<file path="src/rtl/encoder4to2_hs.sv">
// Sequential 4-to-2 encoder: latches request lines into a pending register and drains them one index per valid/ready transfer.
// Define ENCODER_RR_EN for round-robin search order; the default build uses fixed highest-index priority. Only N=4, AW=2 is supported.
`timescale 1ns/1ps

module encoder4to2_hs #(
  parameter int N  = 4,
  parameter int AW = 2
) (
  input  logic          clk,
  input  logic          rst_n,
  input  logic [N-1:0]  D,
  input  logic          E,
  input  logic          ready,
  output logic [AW-1:0] A,
  output logic          V,
  output logic          busy,
  output logic          ovf
);

  // Handshake: A is presented while V=1 and holds until an edge with V=1 && ready=1;
  // the output register reloads whenever it is empty (V=0) or being drained (ready=1).
  logic [N-1:0]  pend;
  logic [N-1:0]  clr;
  logic [N-1:0]  cap;
  logic [AW-1:0] sel;
  logic          load;

`ifdef ENCODER_RR_EN
  logic [AW-1:0] rr_ptr;
  logic [AW-1:0] rr_idx;
  logic          rr_found;

  // Search starts one past the last grant; AW-bit arithmetic wraps modulo N.
  always_comb begin
    sel      = '0;
    rr_idx   = '0;
    rr_found = 1'b0;
    for (int i = 1; i <= N; i++) begin
      rr_idx = rr_ptr + AW'(i);
      if (!rr_found && pend[rr_idx]) begin
        sel      = rr_idx;
        rr_found = 1'b1;
      end
    end
  end

  always_ff @(posedge clk or negedge rst_n) begin
    if (!rst_n) begin
      rr_ptr <= AW'(N - 1);
    end else if (load && (|pend)) begin
      rr_ptr <= sel;
    end
  end
`else
  // Ascending scan lets the highest set index win.
  always_comb begin
    sel = '0;
    for (int i = 0; i < N; i++) begin
      if (pend[i]) sel = AW'(i);
    end
  end
`endif

  assign load = !V || ready;
  assign clr  = (load && (|pend)) ? (N'(1) << sel) : '0;
  assign cap  = E ? D : '0;
  assign busy = (|pend) | V;

  always_ff @(posedge clk or negedge rst_n) begin
    if (!rst_n) begin
      pend <= '0;
      A    <= '0;
      V    <= 1'b0;
      ovf  <= 1'b0;
    end else begin
      // Capture is OR'ed after the clear so a re-request in its grant cycle survives.
      pend <= (pend & ~clr) | cap;
      if (|(cap & pend & ~clr)) ovf <= 1'b1;
      if (load) begin
        if (|pend) begin
          A <= sel;
          V <= 1'b1;
        end else begin
          V <= 1'b0;
        end
      end
    end
  end

endmodule
</file>
<file path="config.mk">
export PLATFORM = ihp-sg13g2
export DESIGN_NAME = encoder4to2_hs
export DESIGN_NICKNAME = d
export VERILOG_FILES = /design/src/rtl/encoder4to2_hs.sv
export SDC_FILE = /design/constraint.sdc
export NUM_CORES = 1
export LEC_CHECK = 0
export BUFFER_PORTS_ARGS = -buffer_cell sg13g2_buf_2
export CAP_MARGIN = 20
export CELL_PAD_IN_SITES_DETAIL_PLACEMENT = 2
export CELL_PAD_IN_SITES_GLOBAL_PLACEMENT = 2
export CORE_AREA = 20 20 83 86
export CTS_CLUSTER_DIAMETER = 30
export DETAILED_ROUTE_END_ITERATION = 8
export DIE_AREA = 0 0 103 106
export GPL_TIMING_DRIVEN = 0
export PLACE_DENSITY = 0.54
export SYNTH_ARGS = -nofsm -noshare
export SYNTH_HDL_FRONTEND = slang
export SYNTH_SLANG_ARGS = --single-unit
</file>
<file path="constraint.sdc">
create_clock -name clk -period 1 [get_ports clk]
set_input_delay 0.1 -clock clk [delete_from_list [all_inputs] [get_ports clk]]
set_output_delay 0.1 -clock clk [all_outputs]
set_load 0.01 [all_outputs]
</file>
# ---- After elaboration in Yosys (flattened, before gate mapping)
# Index checks and enable logic that the tools add are counted.
dict set report word_totals {
  word_cells 23
  inputBits 8
  output_inout_bits 5
  register_bits 8
}
dict set report classes {
  mux 6
  reduce_logical 6
  bitwise 6
  shift 1
}
# cell n
set ops {}
lappend ops {{AND 4 bit} 3}
lappend ops {{two-way mux 4 bit} 2}
lappend ops {{OR reduction 4 bit} 2}
lappend ops {{two-way mux 2 bit} 2}
lappend ops {{NOT 4 bit} 1}
lappend ops {{OR 4 bit} 1}
lappend ops {{<< shifter 1 x 2 -> 4 bit (first input constant)} 1}
lappend ops {{two-way mux 1 bit} 2}
lappend ops {{AND reduction 2 bit} 1}
lappend ops {{logical AND 1 bit} 1}
lappend ops {{logical NOT 1 bit} 1}
lappend ops {{logical OR 1 bit} 1}
lappend ops {{OR 1 bit} 1}

# ---- Depth between registers and ports, before layout
# Gate-level depths: netlist of run 1.
dict set report depth {
  ltp_word 8
  depth_mapped 4
  depth_no_buf 4
}

# ---- Least setup slack after synthesis of run 1
# No wires, ideal clock.
dict set report synth_timing {
  kind {flip-flop to flip-flop}
  startpoint {reg V}
  endpoint {reg ovf}
  synth_period_minus_slack_ps 727
  n_path_buf 0
  setup_slack_ps 273
  required_time_ps 879
  arrival_time_ps 607
  setup_ps 121
  stages_incl_launch_ff 5
  path_cell_list {dfrbpq_1 -> nor2b_2 -> and4_1 -> nor3_2 -> nand3_1}
}
dict set report synth_between {
  elab_chain_len 7
}
# element line_no
set synth_rtl {}
lappend synth_rtl {{start: declaration} 15} ;# output logic V,
lappend synth_rtl {{start signal: assignment} 73} ;# V <= 1'b0;
lappend synth_rtl {{start signal: assignment} 82} ;# V <= 1'b1;
lappend synth_rtl {{start signal: assignment} 84} ;# V <= 1'b0;
lappend synth_rtl {{logical NOT 1 bit} 64} ;# assign load = !V || ready;
lappend synth_rtl {{logical OR 1 bit} 64}
lappend synth_rtl {{logical AND 1 bit} 65} ;# assign clr = (load && (|pend)) ? (N'(1) << sel) : '0;
lappend synth_rtl {{two-way mux 4 bit} 65}
lappend synth_rtl {{NOT 4 bit} 78} ;# if (|(cap & pend & ~clr)) ovf <= 1'b1;
lappend synth_rtl {{AND 4 bit} 78}
lappend synth_rtl {{OR reduction 4 bit} 78}
lappend synth_rtl {{end signal: assignment} 74} ;# ovf <= 1'b0;
lappend synth_rtl {{end signal: assignment} 78}
lappend synth_rtl {{end: declaration} 17} ;# output logic ovf
# Every way passes these cells.
# A chain may end at the register's enable or synchronous reset.

# ---- Final worst setup path of run 1
dict set report layout_timing {
  startpoint {reg pend[1]}
  endpoint {out busy}
}
dict set report layout_between {
  elab_chain_len 2
}
# element line_no
set layout_rtl {}
lappend layout_rtl {{start: declaration} 22} ;# logic [N-1:0] pend;
lappend layout_rtl {{start signal: assignment} 77} ;# pend <= (pend & ~clr) | cap;
lappend layout_rtl {{OR reduction 4 bit} 67} ;# assign busy = (|pend) | V;
lappend layout_rtl {{OR 1 bit} 67}
lappend layout_rtl {{end: declaration} 16} ;# output logic busy,
# Every way passes these cells.

==> results of run 1 <==
==> worst max-delay path, cell delays in order, from the launching register on <==
cell and delay, ns:
sg13g2_dfrbpq_1 0.23, sg13g2_nor2_1 0.14, sg13g2_nand3b_1 0.11, sg13g2_buf_2 0.10
==> cell families (layout without fill, tap and decap cells) <==
kind of cell	after synthesis	count (layout)	share of synthesized area [%]
and+or+nand+nor	16	16	24.88
buffers and inverters	4	19	3.109
DFF	8	8	55.97
AOI/OAI and AO/OA	11	11	16.04
==> metrics by stage <==
step / cell area (um2) / util [%] / setup slack [ns] / cells / power, mW
after CTS: 836.4 / 22.16 / 0.1456 / 54 / 0.7000
after detailed placement: 809.2 / 21.44 / 0.2525 / 51 / 0.5670
after floorplan: 700.4 / - / 0.2729 / 39 / 0.5236
after global routing: 836.4 / 22.16 / 0.09303 / 54 / 0.7287
final: 836.4 / 22.16 / 0.1663 / 54 / 0.6895
after global placement: 809.2 / 21.44 / 0.2508 / 51 / 0.5661
==> power breakdown <==
part / internal (mW) / switching, mW
sequential: 0.455 / 0.0208
combinational: 0.0360 / 0.0476
clock: 0.0594 / 0.0706
==> cell type report <==
| type | instances | area [um2] |
|---|---|---|
| Sequential cell | 8 | 391.9 |
| Timing Repair Buffer | 12 | 108.9 |
| Inverter | 4 | 21.77 |
| Multi-Input combinational cell | 27 | 286.7 |
| Fill cell | 291 | 2938 |
| Clock buffer | 3 | 27.22 |
==> layer usage <==
| layer | GRT usage, % | vias up |
|---|---|---|
| Metal1 | - | 175 |
| Metal2 | 5.885 | 155 |
| Metal5 | 0 | - |
| Metal3 | 3.193 | 0 |
| Metal4 | 0 | 0 |
==> synthesized netlist by cell type <==
master	count	share of area [%]
sg13g2_nand4_1	1	1.6
sg13g2_nand2b_2	2	4.1
sg13g2_nor3_2	1	2.3
sg13g2_nand2_2	1	1.6
sg13g2_nand2_1	2	2.1
sg13g2_dfrbpq_1	8	56
sg13g2_inv_1	4	3.1
sg13g2_nor2b_2	1	1.8
sg13g2_nor2_2	1	1.6
sg13g2_and4_1	1	2.1
sg13g2_nand3b_1	1	1.8
sg13g2_o21ai_1	6	7.8
sg13g2_nor2_1	2	2.1
sg13g2_a21oi_2	1	2.1
sg13g2_nand3_1	3	3.9
sg13g2_a22oi_1	4	6.2
==> flip-flops by register name (all words and copies together), names as in the netlist <==
name  flops
pend      4
ovf       1
V         1
A         2
==> path summary, 6_finish.rpt <==
path,startpoint,slack (ns),to
worst max-delay path,pend[1],0.17,busy
worst min-delay path,D[0],0.13,pend[0]
worst max register to register,V,0.23,ovf
worst min register to register,A[1],0.30,A[1]
max in group asynchronous,rst_n,0.77,ovf
min in group asynchronous,rst_n,0.21,A[0]
==> results.md, run 1 <==
- Clock sink count: 8
- Cell at the root of the clock tree: sg13g2_buf_2
- Period Utilization, post-route: a little over four fifths
- Deepest level of the CTS H-tree: 1
- Mean area per synthesized cell: around 18 um2
- Synthesis-to-finish area growth: 19.43%
- Crit Path Class: reg2out
- Worst-case clock skew: 0.004479 ns
- Maximum capacitance violations: 0
- Data arrival time of the critical path: 0.73 ns
- Total number of tap cells: 0
- Share of synthesized area occupied by flip-flops and latches: 55.97%
- Number of placed I/O pins: 13
- Commonest cells after routing, fill and taps aside: sg13g2_buf_2 (15), sg13g2_dfrbpq_1 (8), sg13g2_o21ai_1 (6), sg13g2_a22oi_1 (4), sg13g2_inv_1 (4)
- RD Place Congestion: between 0.4 and 0.5
- Clk buf depth: 2
- Clock Latency Late Sink: roughly 0.15 ns
- Initial antenna violation count: 0
- TritonCTS clock tree: built
- Final net count: 64
- Final-report max-slew violation count: 0
- Total iterations of the first detailed-routing run: 2
- Final global-route overflow total: 0
- Total number of placement rows: 16
- Commonest non-fill, non-tap cell in the layout: sg13g2_buf_2
- CP max FO: 6
- FMAX: 1199 MHz
- Core box area: around 3800 um2
- Detailed Place HPWL: ~1.2 mm
- Number of global-route vias before repair: between 300 and 400
- Yosys Warn Count: 1
- Startpoint kind of the worst setup timing path: register
- Number of nets with antenna violations after routing: 0
- Global-route total usage across every layer: under 10%
- Max-fanout violation count: 0
- Buffers added on ports: 12
- Gate Count Post-Synth: 39
- Power Density: approximately 800 nW/um2
- Maximum number of pins on one net before global-route repair: 9
- Highest routed metal layer: Metal3
- Layout cell share with drive strength beyond 1: roughly two fifths
- Run status: completed
- Die Span X: around 100 um
- Count of cells resized by post-cts repair: 0
- Via count of the routed design: 330
- Number of buffers added by the clock tree synthesis step: 3
- Global-route wire length before repair: ~2.4 mm
- Detailed router's first-iteration violation count: 10
- Number of synthesized register bits: 8
- WL per Instance: about 28 um
- Setup repair after global routing missed its margin: no
- Maximum VDD drop: 2.539 mV
- WL Metal2: between 800 and 900 um
- Hold Path Cell Cnt: 3
- Slew @ Worst Pin: 0.1387 ns
- Relative max-transition margin: between 90 and 100%
- Netlist Area Pre-Place: 700.4 um2
- Worst hold-check path type: in2reg
- Hold Worst Slack: about 0.13 ns
- Count of antenna diodes in the layout: 0
- Post-CTS setup repair buffer count: 0
- Cts hold-fix bufs: 0
- Aggregate routed wire length: ~1.5 mm
- Data required, critical path: 0.90 ns
- Metal4 WL post-DR: 0 um
- Net count after synthesis: 47
- Floorplan die area: around 11000 um2
- Unique cell type count in the Yosys netlist: 16
- Initial standard-cell utilization of the core: a little under a fifth
- Endpoints failing setup: 0
- Die span in y: roughly 110 um
- Final Hold Vio Count: 0
- Clock period minus worst slack: 0.8337 ns
- DRC viols: 0
- Worst setup EP type: output port
- Total negative slack for setup checks: 0 ns
- Total length of routed Metal3 wires: between 600 and 700 um
- Leakage power summed over all cells: between 150 and 200 nW
- Clk slew on worst S/H paths: around 0.05 ns
- Ratio of routed vias to standard cells: around 6.1
- Worst Reg-to-Reg Cells: 4
Power figures use the tool's default switching activity.
==> inputs of run 2 (changes only) <==
==> constraint.sdc (replaced) <==
create_clock -name clk -period 0.8 [get_ports clk]
set_input_delay 0.08 -clock clk [delete_from_list [all_inputs] [get_ports clk]]
set_output_delay 0.08 -clock clk [all_outputs]
set_load 0.01 [all_outputs]
==> results.md, run 2 (synthesis gave the netlist of run 1 again) <==
- Synthesis-to-finish area growth: 27.98%
- Final Hold Vio Count: 0
- Maximum number of pins on one net before global-route repair: 9
- Hold Worst Slack: between 0.1 and 0.15 ns
- Run status: completed
- Final net count: 71
- Grt Metal2 use: approximately 6%
- Crit Path Class: reg2reg
- Clock Latency Late Sink: ~0.15 ns
- Worst setup EP type: register
- Number of buffers added by the clock tree synthesis step: 3
- RD Place Congestion: between 0.4 and 0.5
- Hold Path Cell Cnt: 3
- Number of global-route vias before repair: 401
- Global-route wire length before repair: between 2 and 2.5 mm
- Number of nets with antenna violations after routing: 0
- Floorplan die area: between 10000 and 15000 um2
- WL per Instance: roughly 27 um
- Metal4 usage: 0%
- Commonest cells after routing, fill and taps aside: sg13g2_buf_2 (15), sg13g2_buf_1 (7), sg13g2_o21ai_1 (6), sg13g2_dfrbpq_1 (5)
- Worst Setup SP: pend[3]
- Leakage power summed over all cells: ~180 nW
- Maximum VDD drop: around 3.3 mV
- Worst hold-check path type: in2reg
- Detailed Place HPWL: between 1 and 1.5 mm
- TritonCTS clock tree: built
- R2r setup slk: 0.04 ns
- Die Span X: 103 um
- Buffers added on ports: 12
- Worst-case clock skew: 0.003254 ns
- Instance count after placement with tap cells included: 51
- Total negative slack for setup checks: 0 ns
- Max-fanout violation count: 0
- Data arrival time of the critical path: roughly 0.8 ns
- Aggregate routed wire length: approximately 1.6 mm
- Ratio of routed vias to standard cells: roughly 5.7
- Global-route total usage across every layer: 2.216%
- Metal3 GRT Util: about 3.3%
- Registers with the most flip-flops: pend: 4 flops, A: 2 flops
- Clock period minus worst slack: about 0.76 ns
- Register with the most flip-flops: pend
- Layout cell share with drive strength beyond 1: about 43%
- Relative max-transition margin: a little over nine tenths
- Clock sink count: 8
- Die span in y: 106 um
- Maximum capacitance violations: 0
- CP max FO: 5
- Final global-route overflow total: 0
- Cell at the root of the clock tree: sg13g2_buf_2
- Overall Power: 0.8841 mW
- R2r endpoint: ovf
- Endpoint with the worst hold slack: pend[0]
- Gr busiest metal: Metal2
- Detailed router's first-iteration violation count: 13
- Core box area: 3774 um2
- Number of flip-flops in the largest register: 4
- Commonest non-fill, non-tap cell in the layout: sg13g2_buf_2
- Deepest level of the CTS H-tree: 1
- Highest-delay cell along the critical path: sg13g2_dfrbpq_2
- Startpoint of the lowest-slack register-to-register path: pend[3]
- Total number of placement rows: 16
- Clk buf depth: 2
- Clk slew on worst S/H paths: about 0.05 ns
- Final-report max-slew violation count: 0
- Data required, critical path: between 0.8 and 0.9 ns
- Endpoints failing setup: 0
- Total iterations of the first detailed-routing run: 3
- Number of placed I/O pins: 13
- Final core utilization: a little under a quarter
- Max stage delay on crit path: around 0.2 ns
- Via count of the routed design: 350
- Non-filler instance count after layout: just over 60
- Count of antenna diodes in the layout: 0
- Power Density: around 1000 nW/um2
- Total number of tap cells: 0
- HP Start: D[0]
- DRC viols: 0
- Startpoint kind of the worst setup timing path: register
- Series of cell instances along the critical path: nor2_2 -> buf_1 -> a21oi_2 -> nor3_2 -> nand3_1
- FMAX: between 1000 and 1500 MHz
- Period Utilization, post-route: between 90% and 100%
- Initial standard-cell utilization of the core: a little under a fifth
- Slew @ Worst Pin: around 0.13 ns
- Initial antenna violation count: 0
- Worst Reg-to-Reg Cells: 5
## run 2: how the worst max path moves through the flow
| stage | endpoint | slack, ns | cells past startpoint |
|---|---|---|---|
| CTS | busy | 0.003 | 3 |
| detailed placement | ovf | 0.05 | 4 |
| global placement | ovf | 0.05 | 4 |
| global route | busy | -0.02 | 3 |
| floorplan | ovf | 0.07 | 4 |
| finish | ovf | 0.04 | 5 |
## run 2: layout make-up
| class | count | area (um2) |
|---|---|---|
| Sequential cell | 8 | 397.4 |
| Multi-Input combinational cell | 27 | 290.3 |
| Fill cell | 291 | 2878 |
| Inverter | 4 | 21.77 |
| Clock buffer | 3 | 27.22 |
| Timing Repair Buffer | 19 | 159.7 |
## run 2: per-stage QoR
stage / area (um2) / setup slack (ns)
6_report: 896.3 / 0.04046
5_1_grt: 896.3 / -0.01840
4_1_cts: 854.6 / 0.003277
3_5_place_dp: 809.2 / 0.05254
3_3_place_gp: 809.2 / 0.05081
2_1_floorplan: 700.4 / 0.07285
## run 2: critical path: cells and delay by family (launching register included)
kind                   cells  cell delay [ns]
AO/OA/AOI/OAI              1             0.06
buffers and inverters      1             0.11
flip-flops                 1             0.20
AND/OR/NAND/NOR            3             0.27
## run 2: timing repair
action | 4_1_cts | 5_1_grt
endpoints found under the setup margin | 1 | 2
resized for setup | 1 | 3
setup buffers | 2 | 5
hold buffers | 0 | 0
endpoints found under the hold margin | 0 | 0
pin swaps | 1 | 2
## run 2: per-layer routing
metal | vias to the layer above | wire length (um)
Metal2 | 161 | 920
Metal5 | - | 0
Metal3 | 0 | 715
Metal1 | 189 | -
Metal4 | 0 | 0
## run 2: report_power, final
| part | total [mW] | switching (mW) | internal, mW |
|---|---|---|---|
| sequential | 0.601 | 0.0271 | 0.574 |
| combinational | 0.121 | 0.0649 | 0.0557 |
| clock | 0.162 | 0.0877 | 0.0742 |
| total | 0.884 | 0.180 | 0.704 |
